===== src/rtl/mul_arbiter.sv =====
// Round-robin arbiter that shares one pipelined fixed-point multiplier among N_REQ
// requesters, returning each product tagged with the requester ID, with a hang watchdog.
module mul_arbiter #(
  parameter int N_REQ       = 4,
  parameter int DATA_W      = 16,
  parameter int TIMEOUT_CYC = 16,
  parameter int ID_W        = $clog2(N_REQ)
) (
  input  logic                    I_CLK,
  input  logic                    I_RST_N,
  input  logic [N_REQ-1:0]        I_REQ_VLD,
  input  logic [N_REQ*DATA_W-1:0] I_REQ_M1,
  input  logic [N_REQ*DATA_W-1:0] I_REQ_M2,
  output logic [N_REQ-1:0]        O_REQ_ACK,
  output logic [N_REQ-1:0]        O_RSP_VLD,
  output logic [DATA_W-1:0]       O_RSP_PRODUCT,
  output logic                    O_RSP_ERR,
  output logic [ID_W-1:0]         O_RSP_ID,
  output logic                    O_MUL_VLD,
  output logic [DATA_W-1:0]       O_MUL_M1,
  output logic [DATA_W-1:0]       O_MUL_M2,
  input  logic                    I_MUL_BUSY,
  input  logic                    I_MUL_VLD,
  input  logic [DATA_W-1:0]       I_MUL_PRODUCT,
  input  logic                    I_CLR_ERR,
  output logic                    O_BUSY,
  output logic                    O_TIMEOUT
);

  localparam int CNT_W = $clog2(TIMEOUT_CYC);

  typedef enum logic [1:0] {S_IDLE, S_ISSUE, S_WAIT, S_RESP} state_e;

  state_e             state_q, state_d;
  logic [ID_W-1:0]    ptr_q, ptr_d;
  logic [ID_W-1:0]    id_q, id_d;
  logic [CNT_W-1:0]   cnt_q, cnt_d;
  logic               timed_out;

  logic               grant_vld;
  logic [ID_W-1:0]    grant_idx;
  logic [ID_W-1:0]    cand;
  logic               can_grant;

  logic [N_REQ-1:0]   req_ack_q, req_ack_d;
  logic [N_REQ-1:0]   rsp_vld_q, rsp_vld_d;
  logic [DATA_W-1:0]  rsp_product_q, rsp_product_d;
  logic               rsp_err_q, rsp_err_d;
  logic [ID_W-1:0]    rsp_id_q, rsp_id_d;
  logic               mul_vld_q, mul_vld_d;
  logic [DATA_W-1:0]  mul_m1_q, mul_m1_d;
  logic [DATA_W-1:0]  mul_m2_q, mul_m2_d;
  logic               busy_q, busy_d;
  logic               timeout_q, timeout_d;

  logic [DATA_W-1:0]  m1_arr [N_REQ];
  logic [DATA_W-1:0]  m2_arr [N_REQ];

  for (genvar g = 0; g < N_REQ; g++) begin : g_unpack
    assign m1_arr[g] = I_REQ_M1[g*DATA_W +: DATA_W];
    assign m2_arr[g] = I_REQ_M2[g*DATA_W +: DATA_W];
  end

  // Scan from farthest to nearest after ptr so the nearest requester is the last writer.
  always_comb begin
    // NOTE: every combinational output gets a default first so no latch is inferred.
    grant_vld = 1'b0;
    grant_idx = '0;
    cand      = '0;
    for (int k = N_REQ; k >= 1; k--) begin
      cand = ID_W'((int'(ptr_q) + k) % N_REQ);
      if (I_REQ_VLD[cand]) begin
        grant_vld = 1'b1;
        grant_idx = cand;
      end
    end
  end

  assign can_grant = grant_vld && !I_MUL_BUSY;

  // State and output registers
  always_ff @(posedge I_CLK) begin
    // NOTE: reset is synchronous, sampled only on the clock edge like any other input.
    if (!I_RST_N) begin
      state_q       <= S_IDLE;
      ptr_q         <= ID_W'(N_REQ - 1);
      id_q          <= '0;
      cnt_q         <= '0;
      req_ack_q     <= '0;
      rsp_vld_q     <= '0;
      rsp_product_q <= '0;
      rsp_err_q     <= 1'b0;
      rsp_id_q      <= '0;
      mul_vld_q     <= 1'b0;
      mul_m1_q      <= '0;
      mul_m2_q      <= '0;
      busy_q        <= 1'b0;
      timeout_q     <= 1'b0;
    end else begin
      state_q       <= state_d;
      ptr_q         <= ptr_d;
      id_q          <= id_d;
      cnt_q         <= cnt_d;
      req_ack_q     <= req_ack_d;
      rsp_vld_q     <= rsp_vld_d;
      rsp_product_q <= rsp_product_d;
      rsp_err_q     <= rsp_err_d;
      rsp_id_q      <= rsp_id_d;
      mul_vld_q     <= mul_vld_d;
      mul_m1_q      <= mul_m1_d;
      mul_m2_q      <= mul_m2_d;
      busy_q        <= busy_d;
      timeout_q     <= timeout_d;
    end
  end

  // Next-state logic. RESP also arbitrates, so a new grant can overlap the response
  // cycle and the multiplier is reloaded as soon as it drops busy.
  always_comb begin
    state_d   = state_q;
    ptr_d     = ptr_q;
    id_d      = id_q;
    cnt_d     = cnt_q;
    timed_out = 1'b0;
    unique case (state_q)
      S_IDLE, S_RESP: begin
        if (can_grant) begin
          state_d = S_ISSUE;
          ptr_d   = grant_idx;
          id_d    = grant_idx;
        end else begin
          state_d = S_IDLE;
        end
      end
      S_ISSUE: begin
        state_d = S_WAIT;
        cnt_d   = '0;
      end
      S_WAIT: begin
        if (I_MUL_VLD) begin
          state_d = S_RESP;
        end else if (cnt_q == CNT_W'(TIMEOUT_CYC - 1)) begin
          state_d   = S_RESP;
          timed_out = 1'b1;
        end else begin
          cnt_d = cnt_q + CNT_W'(1);
        end
      end
      default: state_d = S_IDLE;
    endcase
  end

  // Output logic: next values of the registered outputs.
  always_comb begin
    req_ack_d     = '0;
    rsp_vld_d     = '0;
    rsp_product_d = rsp_product_q;
    rsp_err_d     = rsp_err_q;
    rsp_id_d      = rsp_id_q;
    mul_vld_d     = 1'b0;
    mul_m1_d      = mul_m1_q;
    mul_m2_d      = mul_m2_q;
    busy_d        = (state_d != S_IDLE);
    timeout_d     = timeout_q;

    if (state_d == S_ISSUE) begin
      mul_vld_d = 1'b1;
      req_ack_d = N_REQ'(1) << grant_idx;
      mul_m1_d  = m1_arr[grant_idx];
      mul_m2_d  = m2_arr[grant_idx];
    end

    if (state_d == S_RESP) begin
      rsp_vld_d     = N_REQ'(1) << id_q;
      rsp_id_d      = id_q;
      rsp_err_d     = timed_out;
      rsp_product_d = timed_out ? '0 : I_MUL_PRODUCT;
    end

    // A timeout in the same cycle as a clear request keeps the flag set.
    if (timed_out) begin
      timeout_d = 1'b1;
    end else if (I_CLR_ERR) begin
      timeout_d = 1'b0;
    end
  end

  assign O_REQ_ACK     = req_ack_q;
  assign O_RSP_VLD     = rsp_vld_q;
  assign O_RSP_PRODUCT = rsp_product_q;
  assign O_RSP_ERR     = rsp_err_q;
  assign O_RSP_ID      = rsp_id_q;
  assign O_MUL_VLD     = mul_vld_q;
  assign O_MUL_M1      = mul_m1_q;
  assign O_MUL_M2      = mul_m2_q;
  assign O_BUSY        = busy_q;
  assign O_TIMEOUT     = timeout_q;

endmodule


===== config.mk =====
export PLATFORM = ihp-sg13g2
export DESIGN_NAME = mul_arbiter
export DESIGN_NICKNAME = d
export VERILOG_FILES = /design/src/rtl/mul_arbiter.sv
export SDC_FILE = /design/constraint.sdc
export NUM_CORES = 1
export LEC_CHECK = 0
export ABC_AREA = 1
export ABC_CLOCK_PERIOD_IN_PS = 2000
export BUFFER_PORTS_ARGS = -buffer_cell sg13g2_buf_2
export CAP_MARGIN = 20
export CORE_MARGIN = 20
export CORE_UTILIZATION = 39
export DETAILED_ROUTE_END_ITERATION = 16
export GPL_TIMING_DRIVEN = 0
export PLACE_DENSITY = 0.76
export SETUP_SLACK_MARGIN = 0.02
export SYNTH_ARGS = -nofsm -noshare
export SYNTH_HDL_FRONTEND = slang
export SYNTH_SLANG_ARGS = --single-unit

===== constraint.sdc =====
create_clock -name I_CLK -period 2 [get_ports I_CLK]
set_clock_uncertainty 0.2 [all_clocks]
set_input_delay 0.3 -clock I_CLK [delete_from_list [all_inputs] [get_ports I_CLK]]
set_output_delay 0.3 -clock I_CLK [all_outputs]
set_load 0.01 [all_outputs]

# After elaboration in Yosys (flattened, before gate mapping)
# Index checks and enable logic that the tools add are counted.
dict set report totals {
  ff_bits 72
  inputBits 153
  out_inout_bits 62
  elab_cells 82
}
dict set report classes {
  addsub 5
  magnitude_cmp 5
  eq_ne 8
  shifts 2
  mux 36
  bitwise_logic 1
  reduce_logical 11
}
# op n
set op_table {}
lappend op_table {{$mux W16} 5}
lappend op_table {{$bmux W16 S2} 2}
lappend op_table {{$mux W1} 15}
lappend op_table {{$lt A2 B3 Y1 const B} 4}
lappend op_table {{$mux W2} 6}
lappend op_table {{$bmux W1 S2} 4}
lappend op_table {{$mux W4} 2}
lappend op_table {{$pmux W4 S2} 1}
lappend op_table {{$shl A1 B2 Y4 const A} 2}
lappend op_table {{$eq A2 B2 Y1 const B} 3}
lappend op_table {{$pmux W2 S3} 1}
lappend op_table {{$reduce_and A2 Y1} 3}
lappend op_table {{$reduce_bool A2 Y1} 3}
lappend op_table {{$add A2 B1 Y2 const B} 2}
lappend op_table {{$add A2 B2 Y2 const B} 2}
lappend op_table {{$add A4 B1 Y4 const B} 1}
lappend op_table {{$eq A2 B1 Y1 const B} 2}
lappend op_table {{$eq A4 B4 Y1 const B} 1}
lappend op_table {{$ne A2 B2 Y1 const B} 2}
lappend op_table {{$ge A3 B3 Y1 const B} 1}
lappend op_table {{$not A2 Y3} 1}
lappend op_table {{$reduce_and A3 Y1} 1}
lappend op_table {{$logic_not A2 Y1} 1}
lappend op_table {{$reduce_or A2 Y1} 1}
lappend op_table {{2 further kinds} 2}

# Longest topological paths before layout
# Gate-level depths: netlist of the first run.
dict set report depth {
  depth_word 12
  depth_mapped 17
  mapped_depth_nobuf 14
}

# Least setup slack after synthesis of the first run
# Ideal clock, no wire load.
dict set report synth_path {
  path_type {input to register}
  start {input port I_REQ_VLD[1]}
  end {register mul_m1_q[10], in the netlist O_MUL_M1[10]}
  t_arrival_ns 1.167
  t_required_ns 1.677
  setup_slack_ns 0.511
  stages 16
  path_buffers 3
  path_cell_list {inv_1 -> nand2_1 -> nand2_2 -> nand2_1 -> nand2_1 -> nand2_2 -> nand2_1 -> nand2_1 -> buf_8 -> nand2_2 -> buf_8 -> buf_8 -> nand2_1 -> nand3_1 -> nand2_1 -> a21oi_1}
}
dict set report synth_via {
  elab_chain_len 10
  word_cells_on_any_way 24
  cone_classes {eq/ne: 1; mux: 21; bitwise: 1; reduce/logical: 1}
}
# element line
set synth_lines {}
lappend synth_lines {{start, declared} 11} ;# input logic [N_REQ-1:0] I_REQ_VLD,
lappend synth_lines {{$bmux W1 S2} 72} ;# if (I_REQ_VLD[cand]) begin
lappend synth_lines {{$mux W1 (not written as such)} 72}
lappend synth_lines {{$mux W1 or $mux W2 (tied branches) (4 in series)} 72}
lappend synth_lines {{$logic_and A1 B1 Y1 or $not A2 Y3 (tied branches)} {79, 169}}
lappend synth_lines {{$mux W1 or $bmux W16 S2 (tied branches)} {127, 169}}
lappend synth_lines {{$pmux W2 S3 or $mux W16 (tied branches)} {125, 169}}
lappend synth_lines {{$eq A2 B1 Y1 or $mux W16 (tied branches)} {166, 169}}
lappend synth_lines {{end signal, assigned} 110} ;# mul_m1_q <= mul_m1_d;
lappend synth_lines {{end, declared} 51} ;# logic [DATA_W-1:0] mul_m1_q, mul_m1_d;
# Several ways; a longest one is shown, not always the timed one. The select of a mux whose other input is x is not followed.
# A chain may end at the register's enable or synchronous reset.

# Worst setup path in the final report of the first run
dict set report layout_path {
  start {register ptr_q[0]}
  end {register mul_m2_q[15], in the netlist O_MUL_M2[15]}
}
dict set report layout_via {
  elab_chain_len 11
  word_cells_on_any_way 28
  cone_classes {add/sub: 4; eq/ne: 1; mux: 21; bitwise: 1; reduce/logical: 1}
}
# element line
set layout_lines {}
lappend layout_lines {{start, declared} 35} ;# logic [ID_W-1:0] ptr_q, ptr_d;
lappend layout_lines {{start signal, assigned} 86} ;# ptr_q <= ID_W'(N_REQ - 1);
lappend layout_lines {{start signal, assigned} 101} ;# ptr_q <= ptr_d;
lappend layout_lines {{$add A2 B1 Y2} 71} ;# cand = ID_W'((int'(ptr_q) + k) % N_REQ);
lappend layout_lines {{$bmux W1 S2} 72}
lappend layout_lines {{$mux W1 (not written as such)} 72}
lappend layout_lines {{$mux W1 or $mux W2 (tied branches) (4 in series)} 72}
lappend layout_lines {{$logic_and A1 B1 Y1 or $not A2 Y3 (tied branches)} {79, 170}}
lappend layout_lines {{$mux W1 or $bmux W16 S2 (tied branches)} {127, 170}}
lappend layout_lines {{$pmux W2 S3 or $mux W16 (tied branches)} {125, 170}}
lappend layout_lines {{$eq A2 B1 Y1 or $mux W16 (tied branches)} {166, 170}}
lappend layout_lines {{end signal, assigned} 111} ;# mul_m2_q <= mul_m2_d;
lappend layout_lines {{end, declared} 52} ;# logic [DATA_W-1:0] mul_m2_q, mul_m2_d;
# Several ways; a longest one is shown, not always the timed one. The select of a mux whose other input is x is not followed.

==> results.md, run 1 <==
- Drt drc: 0
- Register area share after synthesis: 46.8%
- Max Buffers Root-to-Sink: 2
- Row cnt: 36
- Initial antenna violation count: 0
- I/O Buffers: between 200 and 250
- Setup TNS: 0 ns
- Number of tapcells: 0
- Failing checks: fanout limit
- DP HPWL: approximately 18000 um
- CP Capture Type: register
- Final WS setup: around 0.089 ns
- Primary FF master, synth: dfrbpq_1
- Cell area after synthesis: 7540 um2
- Crit path top cell by count: buf_4
- Router iterations before antenna repair: 4
- Crit Path Max Fanout: 8
- Largest net degree at the start of global routing: 17
- # setup viols final: 0
- Max Cap Viol: 0
- Slowest cell on the critical path: dfrbpq_1
- Final Hold Viols: 0
- Placed cell area: between 10000 and 15000 um2
- Diode count: 0
- Io pins: 215
- Synth top cells by count: nand2_1, a21oi_1, nand3_1
- Die X: ~180 um
- Clk slew on worst S/H paths: about 0.03 ns
- Max IR drop VDD: between 7 and 8 mV
- CP arrival: 1.88 ns
- Pwr Density: about 460 nW/um2
- Worst-Margin Slew: 0.294 ns
- Post-synth top area cell: dfrbpq_1
- Final nets: 1084
- GRT Util Overall: a little under a tenth
- Detailed Route WL: 23000 um
- FMAX: roughly 0.52 GHz
- Hold crit path type: input pin to register
- CTS root buf: buf_8
- CTS buffer count: 17
- Top cells by area, synth: dfrbpq_1, nand2_1, a21oi_1
- Max-fanout violation count: 1
- RSZ-0062 raised after global routing: true
- Max transition margin: 88.3%
- Area grow syn2layout: 58.3%
- Vias in the first global route: approximately 4800
- Via count: 4791
- GP Congestion: 0.623
- Initial Util: between 30% and 40%
- Period utilisation layout: 95.6%
- Seq cells post-synth: 72
- Multi-input gate area: 3330 um2
- CTS tree: built
- Avg Vias per Cell: a little over 5
- Die Height: 179 um
- Final Cell Area: 11900 um2
- CTS H-tree depth: 4
- DIE AREA: between 30000 and 40000 um2
- CTS sink cnt: approximately 70
- Count leader, synth: nand2_1
- First-pass GRT wire length: around 34000 um
- Register Area: between 3000 and 4000 um2
- WL/cell: around 25 um
- Crit-path max cell delay: between 0.15 and 0.2 ns
- Critical-path cell list: buf_8, buf_8, xor2_1, buf_1, o21ai_1, o21ai_1, nand2_2, inv_4, nor2_2, buf_4, buf_4, buf_4, buf_4, nand3_1, nand2_1, a21oi_2
- Minimum clock period: 1.91 ns
- Synth Instances: roughly 540
- Status: finished with violations
- Grt total ovfl: 0
- Setup slack, reg-to-reg: about 0.089 ns
- Slew Limit Fails: 0
- CP startpoint kind: register
- P_leak: 519 nW
- Later-pin clock latency in the skew report: 0.29 ns
- Yosys warnings: 1
- Fraction of layout cells with a size suffix above 1: around a third
- Detailed Route Iter0 Violations: approximately 220
- Synth top area share: a little under half
- Post-route ant nets: 0
- Critical path class: register to register
- Core area: roughly 19000 um2
- Distinct cells, synth: 24
- Required @ worst endpoint: ~2 ns
- Fill cell count: 1017
- Post-place setup slack: -0.676 ns
- Mean post-synth cell area: 13.9 um2
-- worst max-delay path: cells and delay by family (launching register included) --
kind | cells | cell delay, ns
AOI/OAI and AO/OA | 3 | 0.23
DFF | 1 | 0.18
and+or+nand+nor | 4 | 0.31
buffers and inverters | 8 | 0.74
xor gates and xnor gates | 1 | 0.12
-- cell families (layout without fill, tap and decap cells) --
group / count (synthesis) / in the layout / share of synthesized area [%]
simple gates: 268 / 268 / 28.7
compound gates: 117 / 117 / 14.5
buf+inv: 84 / 406 / 9.60
flops: 72 / 72 / 46.8
xor+xnor: 2 / 2 / 0.385
other cells: 1 / 72 / 0.0963
-- power breakdown --
| group | switching, mW | internal (mW) | total, mW |
|---|---|---|---|
| logic | 0.824 | 0.728 | 1.55 |
| clock network | 0.514 | 1.21 | 1.72 |
| registers | 0.0523 | 2.17 | 2.22 |
-- routing by layer --
metal | GRT usage [%] | wire length, um | vias to the layer above
Metal5 | 0 | 0 | -
Metal3 | 14.7 | 9950 | 77
Metal4 | 0 | 463 | 0
Metal1 | - | - | 2575
Metal2 | 24.3 | 12600 | 2139
-- final cells by class --
type / instances / share of cell area [%]
flip-flops and latches: 72 / 29.5
multi-input cells: 387 / 27.9
repair buffers: 297 / 25.4
clock buffers: 17 / 6.28
tie cells: 72 / 4.38
plain buffers: 39 / 3.86
inverters: 45 / 2.23
clock inverters: 8 / 0.365
-- registers in the layout, indices dropped and copies added (netlist names) --
register	cells
O_REQ_ACK	4
O_RSP_VLD	4
O_MUL_M2	16
cnt_q	4
ptr_q	2
state_q	2
O_RSP_PRODUCT	16
O_TIMEOUT	1
O_RSP_ERR	1
O_MUL_VLD	1
O_RSP_ID	2
O_BUSY	1
O_MUL_M1	16
id_q	2
-- path summary, 6_finish.rpt --
| path | start | cells after the start | endpoint |
|---|---|---|---|
| hold / removal | I_MUL_PRODUCT[14] | 3 | O_RSP_PRODUCT[14] |
| setup reg to reg | ptr_q[0] | 16 | O_MUL_M2[15] |
| hold reg to reg | id_q[0] | 1 | O_RSP_VLD[2] |
| setup / recovery | ptr_q[0] | 16 | O_MUL_M2[15] |
-- stage by stage --
step                      cells  hold slack (ns)  power, mW  utilization [%]
final                       937           0.0241       5.49             63.2
after global routing        937          0.00145       5.74             63.2
after CTS                   928          0.00499       5.39             61.9
after detailed placement    867           0.0849       3.55             54.4
after global placement      828           0.0791       3.46             52.9
after floorplan             615           0.0580       3.03                -
-- repair_timing --
action                     4_1_cts  5_1_grt
gates cloned                     0        0
setup buffers                    5        9
hold endpoints to repair        31        0
pin swaps                        2        3
hold buffers                    31        0
gates resized for setup         24       38
setup endpoints to repair       37       50
-- cell usage in the layout (no fill, tap or decap), types with 17 or more instances in the layout --
cell type and instances:
o21ai_1 18, inv_1 49, a21oi_1 79, nor2_1 28
dlygate4sd3_1 31, nand3_1 75, buf_1 46, buf_8 17
tiehi 72, dfrbpq_1 72, nand2_1 134, buf_2 230
Note: power is estimated with default switching activity, not from simulation.
==> inputs of run 2 (changes only) <==
Settings changed: PLACE_DENSITY 0.76 to 0.77.
==> results.md, run 2 (synthesized netlist as in run 1, its figures left out) <==
- Grt Metal3 use: roughly 14%
- # setup viols final: 0
- Detailed Route Iter0 Violations: roughly 240
- WL Metal2: around 12000 um
- CP arrival: about 1.8 ns
- Pwr Density: ~460 nW/um2
- Fill cell count: 1024
- Crit-path max cell delay: between 0.15 and 0.2 ns
- Required @ worst endpoint: between 1.5 and 2 ns
- Metal2 Use GR: about 24%
- Critical path class: register to register
- Final Hold Viols: 0
- CTS H-tree depth: 4
- Initial antenna violation count: 0
- CP startpoint kind: register
- CTS buffer count: 17
- Critical-path cell list: buf_8, buf_8, inv_4, nand2_1, nand2_2, nand2_1, nand2_1, nand2_2, nand2_1, nand2_2, buf_8, buf_8, nand2_2, buf_8, buf_8, buf_8, buf_8, buf_2, nand2_1, a21oi_1
- Area grow syn2layout: 56.8%
- Failing checks: fanout limit
- DP HPWL: ~18000 um
- Crit Path Max Fanout: 8
- FMAX: between 0.5 and 0.6 GHz
- Io pins: roughly 220
- Final nets: 1077
- Final WS setup: about 0.12 ns
- Top Family by Delay on Critical Path: buffers and inverters
- Most common cell after layout, fill and taps aside: buf_2
- Number of tapcells: 0
- CP Capture Type: register
- Inst Count DP: around 870
- Avg Vias per Cell: ~5.1
- Max IR drop VDD: approximately 15 mV
- Later-pin clock latency in the skew report: 0.29 ns
- Core area: about 19000 um2
- GRT Util Overall: 9.33%
- Post-place setup slack: -0.715 ns
- RSZ-0062 raised after global routing: true
- Placed cell area: between 10000 and 15000 um2
- Initial Util: 39.9%
- Most frequent cells in the layout: buf_2, nand2_1, a21oi_1, nand3_1
- Post-route insts no fill: a little over 900
- GP Congestion: about 0.62
- Via count: ~4800
- Die X: about 180 um
- I/O Buffers: ~210
- DIE AREA: about 32000 um2
- CTS root buf: buf_8
- Worst-Margin Slew: 0.287 ns
- Hold crit path type: input pin to register
- Die Height: ~180 um
- GR peak layer: Metal2
- Fraction of layout cells with a size suffix above 1: 31.7%
- Worst Path Buf+Inv: 10
- Slew Limit Fails: 0
- Grt Metal4 use: less than 1%
- Max-fanout violation count: 1
- WL/cell: between 20 and 25 um
- Largest net degree at the start of global routing: 17
- Final Util: 62.6%
- Total power: 5.45 mW
- Drt drc: 0
- CTS tree: built
- Status: finished with violations
- Router iterations before antenna repair: 4
- Max Cap Viol: 0
- Slowest cell on the critical path: dfrbpq_1
- Diode count: 0
- P_leak: between 500 and 600 nW
- Detailed Route WL: ~23000 um
- Clk slew on worst S/H paths: roughly 0.030 ns
- Worst hold margin: about 0.017 ns
- Metal4 WL: just over 800 um
- First-pass GRT wire length: about 33000 um
- Grt total ovfl: 0
- Post-route ant nets: 0
- Max transition margin: 88.6%
- Setup TNS: 0 ns
- Row cnt: 36
- CTS sink cnt: 72
- Minimum clock period: roughly 1.9 ns
- Max Buffers Root-to-Sink: 2
- Wire length on Metal3: around 9600 um
- Crit path top cell by count: buf_8
- Vias in the first global route: ~4800
- Period utilisation layout: between 90 and 100%
- Final Cell Area: 11800 um2
-- run 2: changes by cell type in the layout (fill, tap and decap cells not counted), sizes merged --
cell         before  now
dlygate4sd3      31   29
buf             322  317
-- run 2: worst reg2reg max path, stage by stage (launching register included) --
cell and delay (ns):
dfrbpq_1 0.18, buf_8 0.08, buf_8 0.08, inv_4 0.04, nand2_1 0.06, nand2_2 0.05, nand2_1 0.06, nand2_1 0.05
nand2_2 0.05, nand2_1 0.04, nand2_2 0.06, buf_8 0.08, buf_8 0.08, nand2_2 0.06, buf_8 0.08, buf_8 0.08
buf_8 0.08, buf_8 0.07, buf_2 0.12, nand2_1 0.09, a21oi_1 0.08
-- run 2: routing by layer --
layer | up-vias | share of wire [%]
Metal5 | - | 0.031
Metal4 | 2 | 3.6
Metal3 | 133 | 43
Metal2 | 2074 | 54
Metal1 | 2548 | -
-- run 2: cell type report --
cell class	instances	area, um2	share of cell area [%]
Tie cell	72	523	4.42
Multi-Input combinational cell	387	3320	28.1
Buffer	39	461	3.90
Clock buffer	17	749	6.34
Sequential cell	72	3530	29.8
Clock inverter	8	43.5	0.368
Inverter	45	267	2.26
Timing Repair Buffer	290	2930	24.8
-- run 2: power by group --
group,total (mW),internal (mW),switching (mW)
registers,2.22,2.17,0.0516
logic,1.51,0.706,0.808
clock network,1.72,1.21,0.509
total,5.45,4.08,1.37
-- run 2: timing repair --
item / 4_1_cts / 5_1_grt
setup buffers: 2 / 7
setup endpoints to repair: 36 / 39
pin swaps: 1 / 4
hold endpoints to repair: 29 / 0
resized for setup: 23 / 26
hold buffers: 29 / 0
-- run 2: path summary, 6_finish.rpt --
| check | startpoint | end | slack [ns] | cells after the start |
|---|---|---|---|---|
| worst min register to register | cnt_q[3] | cnt_q[3] | 0.09 | 2 |
| worst max register to register | ptr_q[0] | O_MUL_M2[9] | 0.12 | 20 |
| worst min-delay path | I_MUL_PRODUCT[7] | O_RSP_PRODUCT[7] | 0.02 | 3 |
| worst max-delay path | ptr_q[0] | O_MUL_M2[9] | 0.12 | 20 |
==> inputs of run 3 (changes only) <==
Settings changed: RECOVER_POWER set to 50.
==> results.md, run 3 (synthesized netlist as in run 1, its figures left out) <==
- Slowest cell on the critical path: dfrbpq_1
- Worst Path Buf+Inv: 9
- Router iterations before antenna repair: 4
- Critical-path cell list: buf_8, buf_8, xor2_1, nand2_1, nand2_1, nand2_2, nand2_1, nand2_2, buf_8, buf_8, nand2_2, buf_8, buf_8, buf_8, buf_8, buf_2, nand2_1, a21oi_1
- WL/cell: approximately 24 um
- CP startpoint kind: register
- Total power: around 5.4 mW
- P_leak: 524 nW
- Critical path class: register to register
- R2r worst-path depth: 18
- RSZ-0062 raised after global routing: true
- Io pins: approximately 220
- CTS root buf: buf_8
- Multi-input gate area: roughly 3300 um2
- Setup TNS: 0 ns
- Max IR drop VDD: ~17 mV
- Final Util: 62.0%
- Initial antenna violation count: 0
- CTS sink cnt: between 70 and 80
- Final Hold Viols: 0
- Grt Metal4 use: less than 1%
- Max-fanout violation count: 1
- Most frequent cells in the layout: buf_2, nand2_1, buf_1, a21oi_1, nand3_1
- Initial Util: 39.9%
- Grt total ovfl: 0
- Die Height: 179 um
- Power share of the sequential group: between 40% and 50%
- CP arrival: ~1.8 ns
- Metal2 Use GR: around a quarter
- Crit Path Max Fanout: 8
- Clk slew on worst S/H paths: roughly 0.03 ns
- Period utilisation layout: 93.7%
- CP Capture Type: register
- Drt drc: 0
- Crit-path max cell delay: about 0.18 ns
- Pwr Density: around 460 nW/um2
- Post-route insts no fill: between 900 and 1000
- # setup viols final: 0
- CP startpoint: ptr_q[0]
- WP depth: 18
- Minimum clock period: 1.87 ns
- Combinational share of power: between 20% and 30%
- Area grow syn2layout: 55.3%
- Via count: approximately 4800
- Required @ worst endpoint: 1.96 ns
- Die X: between 150 and 200 um
- Grt Metal3 use: between 10% and 20%
- GRT Util Overall: a little under a tenth
- DP HPWL: between 15000 and 20000 um
- Crit path top cell by count: buf_8
- Top Family by Delay on Critical Path: buffers and inverters
- Diode count: 0
- GR peak layer: Metal2
- Detailed Route Iter0 Violations: 261
- GP Congestion: slightly above 0.6
- Failing checks: fanout limit
- DIE AREA: roughly 32000 um2
- Max Cap Viol: 0
- Reg-to-reg startpoint: ptr_q[0]
- Row cnt: 36
- Final nets: 1077
- Register Area: ~3500 um2
- Post-route ant nets: 0
- Worst hold margin: roughly 0.016 ns
- Inst Count DP: slightly below 900
- CTS buffer count: 17
- Internal power: approximately 4.0 mW
- CTS H-tree depth: 4
- Hold Startpoint: I_MUL_PRODUCT[7]
- Vias in the first global route: between 4000 and 5000
- Clock power frac: about a third
- Most common cell after layout, fill and taps aside: buf_2
- Slew Limit Fails: 0
- First-pass GRT wire length: ~33000 um
- Avg Vias per Cell: 5.12
- FMAX: between 0.5 and 0.6 GHz
- Switching power share of the total: between 20% and 30%
- Fill cell count: 1057
- I/O Buffers: 213
- Later-pin clock latency in the skew report: approximately 0.29 ns
- Largest net degree at the start of global routing: 17
- Core area: between 15000 and 20000 um2
- Max Buffers Root-to-Sink: 2
- Hold crit path type: input pin to register
- Psw: 1.37 mW
- Fraction of layout cells with a size suffix above 1: approximately a quarter
- Status: finished with violations
- Worst-Margin Slew: roughly 0.28 ns
- CTS tree: built
- Detailed Route WL: ~22000 um
- Max transition margin: 88.7%
- Number of tapcells: 0
- Min-Delay Path Depth: 3
## run 3: cell count changes in the layout (fill, tap and decap cells not counted)
cell | before | now
buf_2 | 232 | 170
buf_1 | 44 | 106
## run 3: worst reg2reg max path, stage by stage, from the launching register on
cell      delay (ns)
dfrbpq_1        0.18
buf_8           0.07
buf_8           0.08
xor2_1          0.13
nand2_1         0.07
nand2_1         0.05
nand2_2         0.05
nand2_1         0.04
nand2_2         0.06
buf_8           0.08
buf_8           0.08
nand2_2         0.06
buf_8           0.08
buf_8           0.08
buf_8           0.08
buf_8           0.07
buf_2           0.12
nand2_1         0.09
a21oi_1         0.08
## run 3: power groups by stage
stage,registers [mW],clock network (mW),logic [mW]
finish,2.22,1.72,1.49
global placement,2.23,0,1.23
global route,2.23,1.80,1.64
detailed placement,2.23,0,1.31
floorplan,2.26,0,0.770
CTS,2.22,1.74,1.41
## run 3: metal layers
metal,wire [um],part of all wire (%)
Metal2,12200,54
Metal4,638,2.8
Metal3,9670,43
Metal5,13,0.058
## run 3: what timing repair did
item                                    CTS  global route
endpoints found under the setup margin   36            39
pin swaps                                 1             4
setup buffers                             2             7
hold buffers                             29             0
resized for setup                        23            26
hold endpoints to repair                 29             0
## run 3: final cells by class
type	count	area share [%]
clock buffers	17	6.40
tie cells	72	4.46
clock inverters	8	0.372
multi-input cells	387	28.4
flip-flops and latches	72	30.1
inverters	45	2.28
repair buffers	290	24.1
plain buffers	39	3.94
## run 3: per-stage QoR
step | cell area, um2 | setup slack, ns
final | 11700 | 0.127
after floorplan | 8050 | 0.511
after global placement | 9990 | 0.265
after CTS | 11600 | 0.0285
after detailed placement | 10300 | -0.715
after global routing | 11700 | 0.00888
## run 3: worst paths after layout
check	to	slack, ns
max	O_MUL_M2[9]	0.13
min	O_RSP_PRODUCT[7]	0.02
max reg2reg	O_MUL_M2[9]	0.13
min reg2reg	O_RSP_ID[1]	0.09
